Note: the PDK is modified. The flow below ran on IHP SG13G2 with a modified .lib file, in which the cells' delays, pin capacitances and power were randomly rescaled. The results are therefore not those of the original IHP SG13G2. The other PDK files (.lef, .gds, wire RC) are unchanged.

## src/rtl/mac_reg_arbiter.sv

```systemverilog
// Round-robin arbiter sharing the MAC register port between the eth0 config
// sequencer (req0) and the stats poller (req1), with a busy-stall timeout.
module mac_reg_arbiter #(
  parameter int ADDR_W         = 8,
  parameter int DATA_W         = 32,
  parameter int TIMEOUT_CYCLES = 1024
) (
  input  logic              clk_hifreq,
  input  logic              rst,
  input  logic              req0,
  input  logic              req1,
  input  logic              we0,
  input  logic              we1,
  input  logic [ADDR_W-1:0] addr0,
  input  logic [ADDR_W-1:0] addr1,
  input  logic [DATA_W-1:0] wdata0,
  input  logic [DATA_W-1:0] wdata1,
  output logic              done0,
  output logic              done1,
  output logic              err0,
  output logic              err1,
  output logic [DATA_W-1:0] rdata0,
  output logic [DATA_W-1:0] rdata1,
  output logic [ADDR_W-1:0] reg_addr,
  output logic [DATA_W-1:0] data_out,
  output logic              wren,
  output logic              rden,
  input  logic [DATA_W-1:0] data_in,
  input  logic              busy
);

  localparam int CNT_W = (TIMEOUT_CYCLES > 2) ? $clog2(TIMEOUT_CYCLES) : 1;

  typedef enum logic [1:0] {IDLE, ISSUE, COMPLETE} state_e;

  state_e              state_q, state_d;
  logic                gnt_q, gnt_d;
  logic                last_q, last_d;
  logic                we_q, we_d;
  logic [ADDR_W-1:0]   addr_q, addr_d;
  logic [DATA_W-1:0]   wdata_q, wdata_d;
  logic [CNT_W-1:0]    cnt_q, cnt_d;
  logic                abandon_q, abandon_d;
  logic [DATA_W-1:0]   rdata0_q, rdata0_d;
  logic [DATA_W-1:0]   rdata1_q, rdata1_d;
  logic                sel;

  always_ff @(posedge clk_hifreq or negedge rst) begin
    if (!rst) begin
      state_q   <= IDLE;
      gnt_q     <= 1'b0;
      last_q    <= 1'b1;
      we_q      <= 1'b0;
      addr_q    <= '0;
      wdata_q   <= '0;
      cnt_q     <= '0;
      abandon_q <= 1'b0;
      rdata0_q  <= '0;
      rdata1_q  <= '0;
    end else begin
      state_q   <= state_d;
      gnt_q     <= gnt_d;
      last_q    <= last_d;
      we_q      <= we_d;
      addr_q    <= addr_d;
      wdata_q   <= wdata_d;
      cnt_q     <= cnt_d;
      abandon_q <= abandon_d;
      rdata0_q  <= rdata0_d;
      rdata1_q  <= rdata1_d;
    end
  end

  always_comb begin
    state_d   = state_q;
    gnt_d     = gnt_q;
    last_d    = last_q;
    we_d      = we_q;
    addr_d    = addr_q;
    wdata_d   = wdata_q;
    cnt_d     = cnt_q;
    abandon_d = abandon_q;
    rdata0_d  = rdata0_q;
    rdata1_d  = rdata1_q;
    // On a tie the requester that did not win last time is chosen
    sel       = (req0 && req1) ? ~last_q : req1;
    case (state_q)
      IDLE: begin
        if (req0 || req1) begin
          gnt_d   = sel;
          last_d  = sel;
          we_d    = sel ? we1 : we0;
          addr_d  = sel ? addr1 : addr0;
          wdata_d = sel ? wdata1 : wdata0;
          state_d = ISSUE;
        end
      end
      ISSUE: begin
        if (!busy) begin
          if (!we_q) begin
            if (gnt_q) rdata1_d = data_in;
            else       rdata0_d = data_in;
          end
          state_d = COMPLETE;
        end else if (cnt_q == CNT_W'(TIMEOUT_CYCLES - 1)) begin
          abandon_d = 1'b1;
          state_d   = COMPLETE;
        end else begin
          cnt_d = cnt_q + CNT_W'(1);
        end
      end
      COMPLETE: begin
        cnt_d     = '0;
        abandon_d = 1'b0;
        state_d   = IDLE;
      end
      default: state_d = IDLE;
    endcase
  end

  always_comb begin
    wren     = (state_q == ISSUE) &&  we_q;
    rden     = (state_q == ISSUE) && !we_q;
    done0    = (state_q == COMPLETE) && !gnt_q;
    done1    = (state_q == COMPLETE) &&  gnt_q;
    err0     = done0 && abandon_q;
    err1     = done1 && abandon_q;
    reg_addr = addr_q;
    data_out = wdata_q;
    rdata0   = rdata0_q;
    rdata1   = rdata1_q;
  end

endmodule

```

## config.mk

```make
export PLATFORM = ihp-sg13g2
export DESIGN_NAME = mac_reg_arbiter
export DESIGN_NICKNAME = d
export VERILOG_FILES = /design/src/rtl/mac_reg_arbiter.sv
export SDC_FILE = /design/constraint.sdc
export NUM_CORES = 1
export LEC_CHECK = 0
export CORE_MARGIN = 20
export CORE_UTILIZATION = 40
export DETAILED_ROUTE_END_ITERATION = 7
export DONT_BUFFER_PORTS = 1
export LIB_FILES = /design/modified/sg13g2_stdcell_typ_1p20V_25C.lib
export PLACE_DENSITY = 0.64
export SYNTH_ARGS = -nofsm -noshare
export SYNTH_HDL_FRONTEND = slang
export SYNTH_SLANG_ARGS = --single-unit
export TNS_END_PERCENT = 1
```

## constraint.sdc

```tcl
create_clock -name clk_hifreq -period 1.3 [get_ports clk_hifreq]
set_clock_uncertainty 0.1 [all_clocks]
set_input_delay 0.26 -clock clk_hifreq [delete_from_list [all_inputs] [get_ports clk_hifreq]]
set_output_delay 0.26 -clock clk_hifreq [all_outputs]
set_load 0.05 [all_outputs]
```

## ihp-sg13g2_excerpts/config.mk

```make
# Some lines of ihp-sg13g2/config.mk
# The design's config.mk overrides what is set with ?=.
export DONT_USE_CELLS += \
sg13g2_lgcp_1 \
sg13g2_sighold \
sg13g2_slgcp_1 \
sg13g2_dfrbp_2
export IO_PLACER_V ?= Metal2
export IO_PLACER_H ?= Metal3
export CORE_MARGIN ?= 17.5
export PLACE_DENSITY ?= 0.65
export MIN_ROUTING_LAYER    ?= Metal2
export MAX_ROUTING_LAYER    ?= Metal5
```

## ihp-sg13g2_excerpts/tech.lef

```lef
# Some lines of ihp-sg13g2/lef/sg13g2_tech.lef
LAYER Metal2
  TYPE ROUTING ;
  DIRECTION VERTICAL ;
  PITCH 0.48 ;
  WIDTH 0.20 ;
END Metal2
LAYER Metal3
  TYPE ROUTING ;
  DIRECTION HORIZONTAL ;
  PITCH 0.42 ;
  WIDTH 0.20 ;
END Metal3
LAYER Metal4
  TYPE ROUTING ;
  DIRECTION VERTICAL ;
  PITCH 0.48 ;
  WIDTH 0.20 ;
END Metal4
LAYER Metal5
  TYPE ROUTING ;
  DIRECTION HORIZONTAL ;
  PITCH 0.42 ;
  WIDTH 0.20 ;
END Metal5
# Some lines of ihp-sg13g2/lef/sg13g2_stdcell.lef
SITE CoreSite
  CLASS CORE ;
  SIZE 0.48 BY 3.78 ;
END CoreSite
```

## ihp-sg13g2_excerpts/setRC.tcl

```tcl
# Some lines of ihp-sg13g2/setRC.tcl
# Resistance in kohm and capacitance in pF, per um of wire. Final timing uses extracted values instead.
set_layer_rc -layer Metal2 -resistance 2.53519E-03 -capacitance 1.69121E-04
set_layer_rc -layer Metal3 -resistance 1.54329E-03 -capacitance 1.82832E-04
set_layer_rc -layer Metal4 -resistance 6.31424E-04 -capacitance 1.66454E-04
set_layer_rc -layer Metal5 -resistance 6.84051E-04 -capacitance 8.57431E-05
set_wire_rc -signal -resistance 2.07259E-03 -capacitance 1.73072E-04
set_wire_rc -clock -resistance 2.48603E-03 -capacitance 1.44812E-04
```

## ihp-sg13g2_excerpts/modified/cells.lib

```liberty
/* modified .lib: these are not the original PDK's values */
/* An excerpt, not the whole library; the values are the modified ones that the flow read. It holds,
   for a selection of cell families, the type with the most total area after synthesis (run 1). It
   also covers part of the worst setup path after layout (run 1). Delay tables are given for some
   arcs of that path, cut to the rows and columns near its slews and loads. The other tables are
   samples, cut to their first index points. Other cells, attributes and tables are omitted. */
/* /design/modified/sg13g2_stdcell_typ_1p20V_25C.lib (modified) */
library (sg13g2_stdcell_typ_1p20V_25C) {
  delay_model : table_lookup;
  capacitive_load_unit (1,pf);
  leakage_power_unit : "1pW";
  time_unit : "1ns";
  voltage_unit : "1V";
  input_threshold_pct_fall : 50;
  input_threshold_pct_rise : 50;
  nom_voltage : 1.2;
  output_threshold_pct_fall : 50;
  output_threshold_pct_rise : 50;
  slew_lower_threshold_pct_fall : 20;
  slew_lower_threshold_pct_rise : 20;
  slew_upper_threshold_pct_fall : 80;
  slew_upper_threshold_pct_rise : 80;
  power_lut_template (POWER_7x7ds1) {
    variable_1 : input_transition_time;
    variable_2 : total_output_net_capacitance;
  }
  lu_table_template (TIMING_DELAY_7x7ds1) {
    variable_1 : input_net_transition;
    variable_2 : total_output_net_capacitance;
  }
  power_lut_template (passive_POWER_7x1ds1) {
    variable_1 : input_transition_time;
  }
  cell (sg13g2_a22oi_1) {
    area : 10.8486;
    cell_leakage_power : 277.73;
    pin (Y) {
      direction : "output";
      function : "!((A1*A2)+(B1*B2))";
      timing () {
        related_pin : "A1";
        timing_sense : negative_unate;
        timing_type : combinational;
        cell_rise (TIMING_DELAY_7x7ds1) {
          index_1 ("0.0186, 0.0966");
          index_2 ("0.001, 0.0234, 0.039");
          values ( \
            "0.0324452, 0.11133, 0.165445", \
            "0.0492168, 0.131314, 0.185652" \
          );
        }
      }
    }
    pin (A1) {
      direction : "input";
      capacitance : 0.00363122;
    }
    pin (A2) {
      direction : "input";
      capacitance : 0.00362196;
    }
    pin (B1) {
      direction : "input";
      capacitance : 0.00355431;
    }
    pin (B2) {
      direction : "input";
      capacitance : 0.00352801;
    }
  }
  cell (sg13g2_and2_1) {
    area : 9.072;
    cell_leakage_power : 233.937;
    pin (X) {
      direction : "output";
      function : "(A*B)";
      timing () {
        related_pin : "B";
        timing_sense : positive_unate;
        timing_type : combinational;
        cell_rise (TIMING_DELAY_7x7ds1) {
          index_1 ("0.0186, 0.0966");
          index_2 ("0.039, 0.0648");
          values ( \
            "0.164967, 0.229422", \
            "0.193554, 0.258034" \
          );
        }
      }
    }
    pin (A) {
      direction : "input";
      capacitance : 0.00205947;
    }
    pin (B) {
      direction : "input";
      capacitance : 0.00205426;
    }
  }
  cell (sg13g2_buf_8) {
    area : 23.5872;
    cell_leakage_power : 1281.48;
    pin (X) {
      direction : "output";
      function : "A";
      timing () {
        related_pin : "A";
        timing_sense : positive_unate;
        timing_type : combinational;
        cell_rise (TIMING_DELAY_7x7ds1) {
          index_1 ("0.0186, 0.0966");
          index_2 ("0.001, 0.1872, 0.312");
          values ( \
            "0.0368745, 0.0849493, 0.113901", \
            "0.0618278, 0.110679, 0.139533" \
          );
        }
      }
    }
    pin (A) {
      direction : "input";
      capacitance : 0.00822315;
    }
  }
  cell (sg13g2_dfrbpq_1) {
    area : 48.9888;
    cell_leakage_power : 1097.61;
    pin (Q) {
      direction : "output";
      function : "IQ";
      timing () {
        related_pin : "CLK";
        timing_sense : non_unate;
        timing_type : rising_edge;
        cell_rise (TIMING_DELAY_7x7ds1) {
          index_1 ("0.0186, 0.0966");
          index_2 ("0.001, 0.0234, 0.039");
          values ( \
            "0.128176, 0.181676, 0.217195", \
            "0.158984, 0.212956, 0.24857" \
          );
        }
      }
    }
    pin (CLK) {
      direction : "input";
      capacitance : 0.00235423;
      internal_power () {
        rise_power (passive_POWER_7x1ds1) {
          index_1 ("0.0186, 0.0966, 0.174");
          values ( \
            "0.00961072, 0.00927463, 0.0092976" \
          );
        }
      }
    }
    pin (D) {
      direction : "input";
      capacitance : 0.00120668;
    }
    pin (RESET_B) {
      direction : "input";
      capacitance : 0.00432366;
    }
    ff (IQ,IQN) {
      clear : "RESET_B'";
      clocked_on : "CLK";
      next_state : "D";
    }
  }
  cell (sg13g2_inv_1) {
    area : 5.4432;
    cell_leakage_power : 136.087;
    pin (Y) {
      direction : "output";
      function : "!(A)";
      timing () {
        related_pin : "A";
        timing_sense : negative_unate;
        timing_type : combinational;
        cell_rise (TIMING_DELAY_7x7ds1) {
          index_1 ("0.0186, 0.0966");
          index_2 ("0.001, 0.0234");
          values ( \
            "0.0111049, 0.0458443", \
            "0.02151, 0.0687847" \
          );
        }
      }
    }
    pin (A) {
      direction : "input";
      capacitance : 0.00243733;
    }
  }
  cell (sg13g2_mux2_1) {
    area : 18.144;
    cell_leakage_power : 477.898;
    pin (X) {
      direction : "output";
      function : "(!S*A0)+(S*A1)";
      timing () {
        related_pin : "A0";
        timing_sense : positive_unate;
        timing_type : combinational;
        cell_rise (TIMING_DELAY_7x7ds1) {
          index_1 ("0.0186, 0.0966");
          index_2 ("0.001, 0.0234");
          values ( \
            "0.0723191, 0.136964", \
            "0.104828, 0.169777" \
          );
        }
      }
      internal_power () {
        related_pin : "S";
        rise_power (POWER_7x7ds1) {
          index_1 ("0.0186, 0.0966, 0.174");
          index_2 ("0.001, 0.0234");
          values ( \
            "0.00698911, 0.00728217", \
            "0.00691878, 0.00719698", \
            "0.00689476, 0.00711844" \
          );
        }
      }
    }
    pin (A0) {
      direction : "input";
      capacitance : 0.00311422;
    }
    pin (A1) {
      direction : "input";
      capacitance : 0.00323076;
    }
    pin (S) {
      direction : "input";
      capacitance : 0.00565635;
    }
  }
  cell (sg13g2_nand2_1) {
    area : 7.2576;
    cell_leakage_power : 122.681;
    pin (Y) {
      direction : "output";
      function : "!(A*B)";
      timing () {
        related_pin : "A";
        timing_sense : negative_unate;
        timing_type : combinational;
        cell_rise (TIMING_DELAY_7x7ds1) {
          index_1 ("0.0186, 0.0966, 0.174");
          index_2 ("0.001, 0.0234");
          values ( \
            "0.01772, 0.067751", \
            "0.0340904, 0.10102", \
            "0.0422599, 0.12738" \
          );
        }
      }
      internal_power () {
        related_pin : "B";
        rise_power (POWER_7x7ds1) {
          index_1 ("0.0186, 0.0966");
          index_2 ("0.001, 0.0234");
          values ( \
            "0.00111253, 0.00119667", \
            "0.00102552, 0.00111903" \
          );
        }
      }
    }
    pin (A) {
      direction : "input";
      capacitance : 0.00317452;
    }
    pin (B) {
      direction : "input";
      capacitance : 0.00327593;
    }
  }
  cell (sg13g2_nor2_1) {
    area : 7.2576;
    cell_leakage_power : 109.459;
    pin (Y) {
      direction : "output";
      function : "!(A+B)";
    }
    pin (A) {
      direction : "input";
      capacitance : 0.00264539;
    }
    pin (B) {
      direction : "input";
      capacitance : 0.00253958;
    }
  }
  cell (sg13g2_nor2b_1) {
    area : 9.072;
    pin (Y) {
      direction : "output";
      function : "!(A+!B_N)";
      timing () {
        related_pin : "B_N";
        timing_sense : positive_unate;
        timing_type : combinational;
        cell_rise (TIMING_DELAY_7x7ds1) {
          index_1 ("0.0186, 0.0966");
          index_2 ("0.001, 0.0234");
          values ( \
            "0.0575125, 0.162559", \
            "0.0843432, 0.189588" \
          );
        }
      }
    }
    pin (A) {
      direction : "input";
      capacitance : 0.00254343;
    }
    pin (B_N) {
      direction : "input";
      capacitance : 0.00197136;
    }
  }
  cell (sg13g2_o21ai_1) {
    area : 9.072;
    cell_leakage_power : 148.169;
    pin (Y) {
      direction : "output";
      function : "!((A1+A2)*B1)";
      timing () {
        related_pin : "A1";
        timing_sense : negative_unate;
        timing_type : combinational;
        cell_rise (TIMING_DELAY_7x7ds1) {
          index_1 ("0.0186, 0.0966, 0.174");
          index_2 ("0.001, 0.0234");
          values ( \
            "0.0554784, 0.18561", \
            "0.0791391, 0.212507", \
            "0.0945237, 0.235525" \
          );
        }
      }
    }
    pin (A1) {
      direction : "input";
      capacitance : 0.00350641;
    }
    pin (A2) {
      direction : "input";
      capacitance : 0.00347422;
    }
    pin (B1) {
      direction : "input";
      capacitance : 0.00333802;
    }
  }
  cell (sg13g2_or4_1) {
    area : 14.5152;
    cell_leakage_power : 153.895;
    pin (X) {
      direction : "output";
      function : "(A+B+C+D)";
      timing () {
        related_pin : "A";
        timing_sense : positive_unate;
        timing_type : combinational;
        cell_rise (TIMING_DELAY_7x7ds1) {
          index_1 ("0.0186, 0.0966, 0.174");
          index_2 ("0.001, 0.0234, 0.039");
          values ( \
            "0.0452585, 0.091918, 0.121522", \
            "0.0741221, 0.120679, 0.150293", \
            "0.0940673, 0.141452, 0.170958" \
          );
        }
      }
    }
    pin (A) {
      direction : "input";
      capacitance : 0.00245846;
    }
    pin (B) {
      direction : "input";
      capacitance : 0.00237229;
    }
    pin (C) {
      direction : "input";
      capacitance : 0.00234117;
    }
    pin (D) {
      direction : "input";
      capacitance : 0.00226318;
    }
  }
  cell (sg13g2_xor2_1) {
    area : 14.5152;
    cell_leakage_power : 205.147;
    pin (X) {
      direction : "output";
      function : "(A^B)";
      timing () {
        related_pin : "A";
        timing_sense : non_unate;
        timing_type : combinational;
        cell_rise (TIMING_DELAY_7x7ds1) {
          index_1 ("0.0186, 0.0966, 0.174");
          index_2 ("0.001, 0.0234");
          values ( \
            "0.0475682, 0.15444", \
            "0.0707451, 0.181251", \
            "0.0849285, 0.20382" \
          );
        }
      }
    }
    pin (A) {
      direction : "input";
      capacitance : 0.00459622;
    }
    pin (B) {
      direction : "input";
      capacitance : 0.00410849;
    }
  }
}
```

Results with the modified .lib:
# Word level (Yosys, flattened, before mapping)
# Cells that the tools add are included.
# word_totals
wordCells	55
reg_bits	120
input_bits	119
out_inout_bits	110
# classes
eq_ne	8
add_sub_neg	1
n_mux	14
bitwise	4
n_reduce_logical	18
# ops
op	count
32-bit two-way mux	1
10-bit two-way mux	2
10-bit case mux with 2 select lines	1
10-bit by 1-bit adder with 10-bit output, second input constant	1
10-bit == test, second input constant	1
8-bit two-way mux	1
2-bit != test, second input constant	4
4-bit AND reduction	2
1-bit logical AND	7
2-bit two-way mux	3
3-bit AND reduction	2
1-bit two-way mux	4
1-bit inverter	4
2-bit case mux with 2 select lines	1
2-bit AND reduction	2
3-bit != test, second input constant	1
2-bit by 1-bit == test with 1-bit output, second input constant	1
2-bit == test, second input constant	1
1-bit zero test	2
2-bit zero test	1
1-bit case mux with 2 select lines	1
2-bit nonzero test	1
1-bit logical OR	1

# Depth between registers and ports, before layout
# Gate-level depths: netlist (run 1).
# depth
ltp_word	4
depth_mapped	6
depth_no_buf	4

# Worst setup path after synthesis (run 1)
# No wires, ideal clock.
# synth_path
path_kind	register -> output
startpoint	register state_q[0]
endpoint	output port err0
t_arrival_ns	0.859
path_slack_ns	0.081
t_required_ns	0.940
stages_incl_launch_ff	5
path_buffers	1
cell_sequence	dfrbpq_1 nand2b_1 buf_1 nor2_1 and2_1
# synth_between
elab_chain_len	3
# synth_rtl
element	line_no	source
start: declaration	36	state_e state_q, state_d;
start signal: assignment	61	state_q <= state_d;
2-bit == test	124	done0 = (state_q == COMPLETE) && !gnt_q;
1-bit logical AND	124	
named net done0	18	output logic done0,
1-bit logical AND	126	err0 = done0 && abandon_q;
end: declaration	20	output logic err0,
# The timed path passes the listed nets, and every way through them passes these cells.

# Final worst setup path (run 1)
# layout_path
startpoint	register state_q[0]
endpoint	output port wren
# layout_between
elab_chain_len	2
# layout_rtl
element	line_no	source
2-bit by 1-bit == test with 1-bit output	122	wren = (state_q == ISSUE) && we_q;
1-bit logical AND	122	
end: declaration	26	output logic wren,
# No other way between the ends.

# Use of the excerpt's cells after synthesis (run 1)
# synth_cell_usage
cell	count	total_area_um2
dfrbpq_1	120	5878.7
mux2_1	61	1106.8
nand2_1	90	653.2
a22oi_1	43	466.5
buf_8	6	141.5
o21ai_1	10	90.7
nor2_1	11	79.8
and2_1	6	54.4
inv_1	6	32.7
or4_1	2	29.0
nor2b_1	3	27.2
xor2_1	1	14.5
types not in the excerpt (15)	53	575.2
total	412	9150.2

# Slew, load and delay along the final worst setup path (run 1)
# Loads are pin plus wire capacitance. Wire resistance can move a delay away from a plain table lookup.
# layout_launch
path_kind	register -> output
launch_clock_arrival_ns	0.2160
# layout_path_arcs
cell	pins	edges	input_wire_delay_ns	input_slew_ns	fanout	load_pF	cell_delay_ns
dfrbpq_1	CLK->Q	rise->rise	0.0000	0.0136	6	0.0255	0.1843
nor2b_1	B_N->Y	rise->rise	0.0002	0.0896	2	0.0062	0.1062
and2_1	B->X	rise->rise	0.0000	0.0588	1	0.0556	0.2202
# layout_path_end
t_arrival_ns	0.7283
t_required_ns	0.9400
path_slack_ns	0.2117

Results with the modified .lib:
==> summary.txt, run 1 <==
Pwr
  • Max VDD drop: 0.008423 V
  • Leak: 1366 nW
  • PD cells: 1507 nW/um^2

Drt
  • Final ANT Viol Nets: 0
  • TritonRoute pass-1 iters: 4
  • Vias per cell: 6.766
  • Drt total wl: 19.85 mm
  • Initial DRC count: 93
  • Routed len/inst: 40.75 um
  • Via count: 3295
  • DR DRC count: 0

Logic synthesis
  • Synthesized area: 9152 sq um
  • Yosys cell types: 27
  • Syn nets: 531
  • Sequential area share after synthesis: 64.25%
  • Cells after Synth: 412
  • Synthesized flop and latch total: 120
  • Yosys Warn Count: 1
  • Avg Synthesized Cell Area: 22.21 sq um

GRT
  • First-pass GRT wire length: 28.79 mm
  • Global Route Usage Sum: 7.271%
  • Largest net degree at the start of global routing: 121
  • Antenna violations before repair: 0
  • Total gr overflow: 0
  • Vias in the first global route: 3534

Placed design
  • Detailed Place HPWL: 15.21 mm
  • RD Place Congestion: 0.6217
  • Place WS: 0.2402 ns
  • Port Buffers: 0

Timing
  • Slew Viols, Final: 0
  • RSZ-0062 raised after global routing: no
  • Setup Viol. Count Final: 0
  • Worst Slack Setup Final: 0.2117 ns
  • Final Cycle Share: 83.71%
  • Tmin final: 1.088 ns
  • Min Hold Slack: 0.02301 ns
  • Setup TNS: 0 ns
  • Worst Tran Pin Value: 0.2344 ns
  • Fmax: 918.9 MHz
  • Final Hold Fails: 0
  • Number of max-fanout violations in the final report: 1
  • Slew headroom: 90.65%

Run
  • Max Cap Violations: 0

Critical path
  • R2r endpoint: cnt_q[5]$_DFFE_PN0P_
  • Setup crit end kind: output pin
  • CP Capture Point: wren
  • Critical Path Source: state_q[0]$_DFFE_PN0P_
  • WP data arrival: 0.73 ns
  • Worst setup SP type: flop
  • CP Class: flop to output pin
  • R2R depth: 4
  • Critical R2R Launch: cnt_q[0]$_DFFE_PN0P_
  • Worst-path fanout max: 6
  • Slack of the worst reg-to-reg path: 0.26 ns
  • Worst EP required: 0.94 ns

Cells and area
  • N_diodes: 0
  • Synth-to-layout area growth: 18.60%
  • Most frequent cells in the layout: dfrbpq_1, nand2_1, mux2_1
  • Core Util, Final: 48.85%
  • Sequential Area: 5879 sq um
  • Fill cells: 1179
  • Most common cell after layout, fill and taps aside: dfrbpq_1
  • Share of cells above drive strength 1: 16.02%
  • Final #Nets: 600
  • Multi-input gate area: 2976 sq um

Outcome
  • Status: finished, violations left
  • Failing checks: max-fanout violations

CTS
  • Clk Latency, worst-skew pair: 0.22 ns
  • Resize count post-CTS: 0
  • CTS tree: built
  • Clk slew on worst S/H paths: 0.01 ns
  • Root Driver: buf_8
  • H-tree depth: 5
  • CTS max path bufs: 3
  • CTS Sinks: 120
  • Post-CTS Setup Inserts: 0
  • CTS buffer count: 49
  • Hold_buf cts: 0

Floorplan
  • Effective utilization at floorplan: 41.19%
  • Tap cells: 0
  • Die footprint: 36580 sq um
  • Rows: 39
  • Die X: 191.3 um
  • IO Pins: 229
  • Die height: 191.3 um
  • Core ar.: 22220 sq um

Worst hold path
  • HP Class: primary input to asynchronous set/reset pin
[area by class of cell]
type                    count  share of cell area, %
multi-input cells         263                  27.42
inverters                   6                 0.3009
repair buffers             41                  3.594
flip-flops and latches    120                  54.16
clock buffers              57                  14.53
[cells in the mapped netlist]
master      n  area, sq um
and4_1      2        29.03
mux2_1     61         1107
a21oi_1     6        54.43
nor3_1      2        18.14
nand4_1     1        10.89
xor2_1      1        14.52
nand3_1     3        27.22
and3_1      2        25.40
dfrbpq_1  120         5879
nor2b_1     3        27.22
inv_1       6        32.66
buf_8       6        141.5
and2_1      6        54.43
nor4_1      1        10.89
nor4_2      2        43.55
or4_1       2        29.03
buf_1      17        123.4
mux2_2      4        79.83
nand3b_1    2        25.40
o21ai_1    10        90.72
nand2_1    90        653.2
nand2b_2    1        14.52
a22oi_1    43        466.5
nor3_2      1        16.33
nor2_1     11        79.83
nand2b_1    5        45.36
a21o_1      4        50.80
[how the worst min path moves through the flow]
stage,slack (ns),startpoint,endpoint,cells past startpoint
5_1_grt,0.02,data_in[20],rdata1[20]$_DFFE_PN0P_,1
4_1_cts,0.02,data_in[20],rdata1[20]$_DFFE_PN0P_,1
6_report,0.02,rst,rdata0[5]$_DFFE_PN0P_,0
2_1_floorplan,0.11,abandon_q$_DFFE_PN0P_,abandon_q$_DFFE_PN0P_,2
3_3_place_gp,0.13,last_q$_DFFE_PN1P_,last_q$_DFFE_PN1P_,1
3_5_place_dp,0.13,last_q$_DFFE_PN1P_,last_q$_DFFE_PN1P_,1
[where the power goes]
| part | internal [mW] | switching [mW] |
|---|---|---|
| clock network | 3.41 | 1.34 |
| registers | 6.40 | 3.42 |
| logic | 0.835 | 0.944 |
| total | 10.6 | 5.71 |
[worst max-delay path: stages (launching register included)]
cell and delay, ns:
dfrbpq_1 0.18, nor2b_1 0.11, and2_1 0.22
[per-layer routing]
metal | part of all wire [%] | wire [um] | vias to the layer above | track usage, %
Metal3 | 48 | 9505 | 37 | 12.55
Metal4 | 0.79 | 156 | 0 | 0
Metal1 | - | - | 1690 | -
Metal2 | 51 | 10180 | 1568 | 17.01
Metal5 | 0 | 0 | - | 0
[cells by family (layout without fill, tap and decap cells)]
| kind of cell | after synthesis | count (layout) | share of synthesized area [%] |
|---|---|---|---|
| muxes | 65 | 65 | 12.97 |
| xor gates and xnor gates | 1 | 1 | 0.1586 |
| and+or+nand+nor | 134 | 134 | 12.14 |
| buffers and inverters | 29 | 104 | 3.252 |
| AOI/OAI and AO/OA | 63 | 63 | 7.240 |
| DFF | 120 | 120 | 64.25 |
[stage by stage]
| step | power (mW) | cell area (sq um) | cells |
|---|---|---|---|
| finish | 16.36 | 10850 | 487 |
| global route | 17.02 | 10850 | 487 |
| CTS | 16.49 | 10850 | 487 |
| detailed placement | 11.68 | 9277 | 430 |
| global placement | 11.59 | 9277 | 430 |
| floorplan | 10.81 | 9152 | 412 |
[sequential cells by signal, indices dropped and copies added, names as in the netlist]
signal     flops
data_out      32
rdata0        32
rdata1        32
cnt_q         10
reg_addr       8
state_q        2
abandon_q      1
gnt_q          1
last_q         1
we_q           1
No activity file was read; power rests on OpenSTA's default activity.
==> run 2: changes to the inputs <==
==> constraint.sdc (replaced) <==
create_clock -name clk_hifreq -period 1.1 [get_ports clk_hifreq]
set_clock_uncertainty 0.1 [all_clocks]
set_input_delay 0.22 -clock clk_hifreq [delete_from_list [all_inputs] [get_ports clk_hifreq]]
set_output_delay 0.22 -clock clk_hifreq [all_outputs]
set_load 0.05 [all_outputs]
Results with the modified .lib:
==> summary.txt, run 2 (same netlist as run 1, synthesis figures left out) <==
Outcome
  • Status: finished, violations left (unchanged)
  • Failing checks: negative hold slack, max-fanout violations (was max-fanout violations)

Timing
  • Tmin final: 1.032 ns
  • Final Hold Fails: 23 (was 0)
  • Worst Slack Setup Final: 0.06848 ns (was 0.2117 ns)
  • Fmax: 969.4 MHz
  • Final Cycle Share: 93.77%
  • Min Hold Slack: -0.01130 ns (was 0.02301 ns)
  • Setup Viol. Count Final: 0 (unchanged)
  • Setup TNS: 0 ns (unchanged)
  • Slew headroom: 90.25% (was 90.65%)
  • Number of max-fanout violations in the final report: 1 (unchanged)
  • Slew Viols, Final: 0 (unchanged)
  • RSZ-0062 raised after global routing: no (unchanged)
  • Worst Tran Pin Value: 0.2444 ns (was 0.2344 ns)

Floorplan
  • Rows: 39 (unchanged)
  • Die height: 191.3 um (unchanged)
  • Die X: 191.3 um (unchanged)
  • Tap cells: 0 (unchanged)
  • Effective utilization at floorplan: 41.19% (unchanged)
  • Die footprint: 36580 sq um (unchanged)
  • IO Pins: 229 (unchanged)
  • Core ar.: 22220 sq um (unchanged)

Pwr
  • Comb pwr share: 13.6% (was 10.9%)
  • Sw Share: 34.91% (was 34.90%)
  • Leak: 1274 nW (was 1366 nW)
  • PD cells: 1601 nW/um^2 (was 1507 nW/um^2)
  • Max VDD drop: 0.01949 V (was 0.008423 V)
  • Clock power share: 28.0% (was 29.0%)
  • Reg power frac: 58.4% (was 60.1%)
  • NetSw: 6.980 mW (was 5.708 mW)
  • Internal: 13.02 mW (was 10.65 mW)

Drt
  • Drt total wl: 23.12 mm (was 19.85 mm)
  • Vias per cell: 6.614 (was 6.766)
  • Final ANT Viol Nets: 0 (unchanged)
  • DR DRC count: 0 (unchanged)
  • Initial DRC count: 263 (was 93)
  • Routed len/inst: 39.66 um (was 40.75 um)
  • TritonRoute pass-1 iters: 4 (unchanged)
  • Via count: 3856 (was 3295)

Critical path
  • Critical R2R Launch: state_q[0]$_DFFE_PN0P_ (was cnt_q[0]$_DFFE_PN0P_)
  • CP Class: flop to flop (was flop to output pin)
  • WP data arrival: 1.05 ns (was 0.73 ns)
  • R2R depth: 7 (was 4)
  • Slack of the worst reg-to-reg path: 0.07 ns (was 0.26 ns)
  • Worst setup SP type: flop (unchanged)
  • R2r endpoint: reg_addr[5]$_DFFE_PN0P_ (was cnt_q[5]$_DFFE_PN0P_)
  • Worst EP required: 1.12 ns (was 0.94 ns)
  • Setup crit end kind: flop (was output pin)
  • Worst-path fanout max: 8 (was 6)

Cells and area
  • Share of cells above drive strength 1: 15.95% (was 16.02%)
  • Design area: 12490 sq um (was 10850 sq um)
  • Fill cells: 1042 (was 1179)
  • Most frequent cells in the layout: dfrbpq_1, dlygate4sd3_1, nand2_1 (was dfrbpq_1, nand2_1, mux2_1)
  • Synth-to-layout area growth: 36.48% (was 18.60%)
  • Most common cell after layout, fill and taps aside: dfrbpq_1 (unchanged)
  • N_diodes: 0 (unchanged)
  • Final #Nets: 696 (was 600)

CTS
  • H-tree depth: 5 (unchanged)
  • Clk Latency, worst-skew pair: 0.22 ns (about the same)
  • CTS tree: built (unchanged)
  • Root Driver: buf_8 (unchanged)
  • CTS buffer count: 49 (unchanged)
  • Post-CTS Setup Inserts: 0 (unchanged)
  • Clk slew on worst S/H paths: 0.01 ns (about the same)
  • CTS Sinks: 120 (unchanged)
  • CTS max path bufs: 3 (unchanged)

Placed design
  • RD Place Congestion: 0.6170 (was 0.6217)
  • Placed inst area: 9370 sq um (was 9277 sq um)
  • Place WS: 0.08480 ns (was 0.2402 ns)
  • Port Buffers: 0 (unchanged)
  • Detailed Place HPWL: 15.33 mm (was 15.21 mm)

GRT
  • Vias in the first global route: 3948 (was 3534)
  • Total gr overflow: 0 (unchanged)
  • Largest net degree at the start of global routing: 121 (unchanged)
  • First-pass GRT wire length: 32.80 mm (was 28.79 mm)
  • Global Route Usage Sum: 8.196% (was 7.271%)
  • Antenna violations before repair: 0 (unchanged)

Worst hold path
  • HP Class: primary input to asynchronous set/reset pin (unchanged)

Run
  • Max Cap Violations: 0 (unchanged)
## run 2: changes by cell type in the layout (fill, tap and decap cells not counted), moves of 3 or more
cell           previous run  this run
nor2_1                   11         8
buf_1                    28        25
nor2_2                    0         3
dlygate4sd3_1             0        93
buf_8                    37        41
## run 2: final cells by class
| cell class | instances | area, sq um | share of cell area (%) |
|---|---|---|---|
| sequential | 120 | 5882 | 47.09 |
| multi-input combinational | 263 | 2994 | 23.97 |
| clock buffer | 57 | 1577 | 12.62 |
| timing repair buffer | 137 | 2005 | 16.05 |
| inverter | 6 | 32.66 | 0.2615 |
## run 2: worst max-delay path by stage
stage / from / to / slack, ns / depth (start not counted)
2_1_floorplan: state_q[0]$_DFFE_PN0P_ / err0 / -0.08 / 4
3_3_place_gp: state_q[0]$_DFFE_PN0P_ / data_out[21]$_DFFE_PN0P_ / 0.10 / 8
3_5_place_dp: state_q[0]$_DFFE_PN0P_ / data_out[8]$_DFFE_PN0P_ / 0.08 / 8
4_1_cts: state_q[0]$_DFFE_PN0P_ / reg_addr[6]$_DFFE_PN0P_ / 0.006 / 7
5_1_grt: state_q[0]$_DFFE_PN0P_ / reg_addr[5]$_DFFE_PN0P_ / 0.003 / 7
6_report: state_q[0]$_DFFE_PN0P_ / reg_addr[5]$_DFFE_PN0P_ / 0.07 / 7
## run 2: metal layers
metal   wire length [um]  vias up  share of wire, %  global-route usage, %
Metal2             12170     1882                53                  20.78
Metal5                 0        -                 0                      0
Metal1                 -     1888                 -                      -
Metal3             10360       86                45                  12.79
Metal4               593        0               2.6                 0.1602
## run 2: worst max-delay path, cell delays in order, from the launching register on
cell and delay (ns):
dfrbpq_2 0.16, nor2_2 0.07, and3_2 0.16, buf_8 0.06, buf_8 0.05, a22oi_1 0.04, nand2_1 0.04, dlygate4sd3_1 0.24
## run 2: power groups by stage
| stage | logic (mW) | clock network (mW) | registers, mW |
|---|---|---|---|
| 5_1_grt | 2.99 | 5.89 | 11.9 |
| 4_1_cts | 2.57 | 5.69 | 11.7 |
| 6_report | 2.71 | 5.61 | 11.7 |
| 3_3_place_gp | 2.09 | 0 | 11.7 |
| 3_5_place_dp | 2.19 | 0 | 11.7 |
| 2_1_floorplan | 1.67 | 0 | 11.1 |
## run 2: what timing repair did
item | in CTS | in global routing
gates resized for setup | 0 | 11
endpoints found under the setup margin | 0 | 20
hold endpoints to repair | 65 | 10
hold buffers | 82 | 11
## run 2: through the flow
| step | util (%) | power, mW | cells |
|---|---|---|---|
| global route | 56.21 | 20.75 | 583 |
| finish | 56.21 | 20.00 | 583 |
| floorplan | - | 12.78 | 412 |
| detailed placement | 42.17 | 13.87 | 433 |
| CTS | 55.29 | 19.95 | 572 |
| global placement | 42.17 | 13.78 | 433 |
==> run 3: changes to the inputs <==
--- a/config.mk
+++ b/config.mk
@@ -11,6 +11,7 @@
 export DONT_BUFFER_PORTS = 1
 export LIB_FILES = /design/modified/sg13g2_stdcell_typ_1p20V_25C.lib
 export PLACE_DENSITY = 0.64
+export SETUP_SLACK_MARGIN = 0.2
 export SYNTH_ARGS = -nofsm -noshare
 export SYNTH_HDL_FRONTEND = slang
 export SYNTH_SLANG_ARGS = --single-unit
Results with the modified .lib:
==> summary.txt, run 3 (same netlist as run 1, synthesis figures left out) <==
Critical path
  • Worst setup SP type: flop (unchanged)
  • Critical R2R Launch: state_q[0]$_DFFE_PN0P_ (unchanged)
  • R2R depth: 9 (was 7)
  • Worst-path fanout max: 3 (was 8)
  • CP Class: flop to output pin (was flop to flop)
  • Worst EP required: 0.78 ns (was 1.12 ns)
  • Setup crit end kind: output pin (was flop)
  • WP data arrival: 0.72 ns (was 1.05 ns)
  • R2r endpoint: reg_addr[4]$_DFFE_PN0P_ (was reg_addr[5]$_DFFE_PN0P_)
  • Slack of the worst reg-to-reg path: 0.09 ns (was 0.07 ns)

Timing
  • Slew Viols, Final: 0 (unchanged)
  • Worst Slack Setup Final: 0.05937 ns (was 0.06848 ns)
  • Setup TNS: 0 ns (unchanged)
  • Fmax: 961.0 MHz (was 969.4 MHz)
  • Setup Viol. Count Final: 0 (unchanged)
  • Min Hold Slack: -0.007299 ns (was -0.01130 ns)
  • Final Hold Fails: 5 (was 23)
  • Final Cycle Share: 94.60% (was 93.77%)
  • Tmin final: 1.041 ns (was 1.032 ns)
  • RSZ-0062 raised after global routing: yes (was no)
  • Number of max-fanout violations in the final report: 1 (unchanged)
  • Slew headroom: 90.59% (was 90.25%)
  • Worst Tran Pin Value: 0.2360 ns (was 0.2444 ns)

Outcome
  • Failing checks: negative hold slack, max-fanout violations (unchanged)
  • Status: finished, violations left (unchanged)

Floorplan
  • Effective utilization at floorplan: 41.19% (unchanged)
  • Die X: 191.3 um (unchanged)
  • Tap cells: 0 (unchanged)
  • Core ar.: 22220 sq um (unchanged)
  • Die footprint: 36580 sq um (unchanged)
  • IO Pins: 229 (unchanged)
  • Die height: 191.3 um (unchanged)
  • Rows: 39 (unchanged)

Cells and area
  • Core Util, Final: 57.41% (was 56.21%)
  • Fill cells: 1009 (was 1042)
  • Design area: 12760 sq um (was 12490 sq um)
  • Share of cells above drive strength 1: 16.34% (was 15.95%)
  • Synth-to-layout area growth: 39.39% (was 36.48%)
  • Sequential Area: 5882 sq um (unchanged)
  • Most frequent cells in the layout: dfrbpq_1, dlygate4sd3_1, nand2_1 (unchanged)
  • Non-Filler Instances: 606 (was 583)
  • N_diodes: 0 (unchanged)
  • Final #Nets: 719 (was 696)
  • Multi-input gate area: 3003 sq um (was 2994 sq um)
  • Most common cell after layout, fill and taps aside: dfrbpq_1 (unchanged)

Placed design
  • RD Place Congestion: 0.6482 (was 0.6170)
  • Port Buffers: 0 (unchanged)
  • Placed inst area: 9292 sq um (was 9370 sq um)
  • Cells after DPL: 432 (was 433)
  • Place WS: 0.1201 ns (was 0.08480 ns)
  • Detailed Place HPWL: 15.17 mm (was 15.33 mm)

Pwr
  • Max VDD drop: 0.02795 V (was 0.01949 V)
  • Tot Pwr: 19.97 mW (was 20.00 mW)
  • Leak: 1260 nW (was 1274 nW)
  • PD cells: 1565 nW/um^2 (was 1601 nW/um^2)

Drt
  • DR WL Metal3: 11.58 mm (was 10.36 mm)
  • TritonRoute pass-1 iters: 4 (unchanged)
  • Via count: 3962 (was 3856)
  • Routed Metal2 length: 11.31 mm (was 12.17 mm)
  • Initial DRC count: 275 (was 263)
  • DR DRC count: 0 (unchanged)
  • Routed wl Metal4: 784 um (was 593 um)
  • Routed len/inst: 39.06 um (was 39.66 um)
  • Vias per cell: 6.538 (was 6.614)
  • Final ANT Viol Nets: 0 (unchanged)
  • Drt total wl: 23.67 mm (was 23.12 mm)

GRT
  • First-pass GRT wire length: 33.36 mm (was 32.80 mm)
  • GR Util Metal4: 0.1602% (unchanged)
  • Global Route Usage Sum: 8.370% (was 8.196%)
  • Largest net degree at the start of global routing: 121 (unchanged)
  • Metal3 GRT Util: 14.22% (was 12.79%)
  • Metal2 usage: 19.72% (was 20.78%)
  • Antenna violations before repair: 0 (unchanged)
  • Gr busiest metal: Metal2 (unchanged)
  • Vias in the first global route: 4023 (was 3948)
  • Total gr overflow: 0 (unchanged)

CTS
  • Clk slew on worst S/H paths: 0.02 ns (was 0.01 ns)
  • CTS max path bufs: 3 (unchanged)
  • Root Driver: buf_8 (unchanged)
  • CTS buffer count: 49 (unchanged)
  • CTS Sinks: 120 (unchanged)
  • Clk Latency, worst-skew pair: 0.23 ns (was 0.22 ns)
  • H-tree depth: 5 (unchanged)
  • CTS tree: built (unchanged)

Run
  • Max Cap Violations: 0 (unchanged)

Worst hold path
  • HP Class: primary input to asynchronous set/reset pin (unchanged)
run 3: per-layer routing:
metal	share of wire, %	vias up
Metal5	0	-
Metal1	-	1924
Metal3	49	143
Metal2	48	1895
Metal4	3.3	0
run 3: repair_timing:
item	in CTS	in global routing
endpoints found under the hold margin	80	16
gates cloned	0	0
hold buffers	90	13
gates resized for setup	3	17
pin swaps	3	2
setup buffers	12	2
endpoints found under the setup margin	59	81
run 3: cell type report:
class                   instances  share of cell area [%]
repair buffers                160                   17.74
clock buffers                  57                   12.36
flip-flops and latches        120                   46.11
multi-input cells             263                   23.54
inverters                       6                  0.2560
run 3: how the worst max path moves through the flow:
| stage | startpoint | end | slack [ns] |
|---|---|---|---|
| 6_report | state_q[0]$_DFFE_PN0P_ | err1 | 0.06 |
| 5_1_grt | state_q[0]$_DFFE_PN0P_ | err1 | 0.04 |
| 4_1_cts | state_q[0]$_DFFE_PN0P_ | err1 | 0.06 |
| 3_5_place_dp | state_q[1]$_DFFE_PN0P_ | reg_addr[5]$_DFFE_PN0P_ | 0.12 |
| 3_3_place_gp | state_q[0]$_DFFE_PN0P_ | reg_addr[7]$_DFFE_PN0P_ | 0.15 |
| 2_1_floorplan | state_q[0]$_DFFE_PN0P_ | err0 | 0.15 |
run 3: report_power, final:
group | total [mW] | internal, mW | switching [mW]
Combinational | 2.65 | 1.33 | 1.32
Clock | 5.63 | 4.03 | 1.60
Sequential | 11.7 | 7.57 | 4.11
run 3: worst max-delay path, cell delays in order, from the launching register on:
cell and delay, ns:
dfrbpq_2 0.15, nand2b_2 0.09, buf_2 0.06, nor2_2 0.05, and2_2 0.17
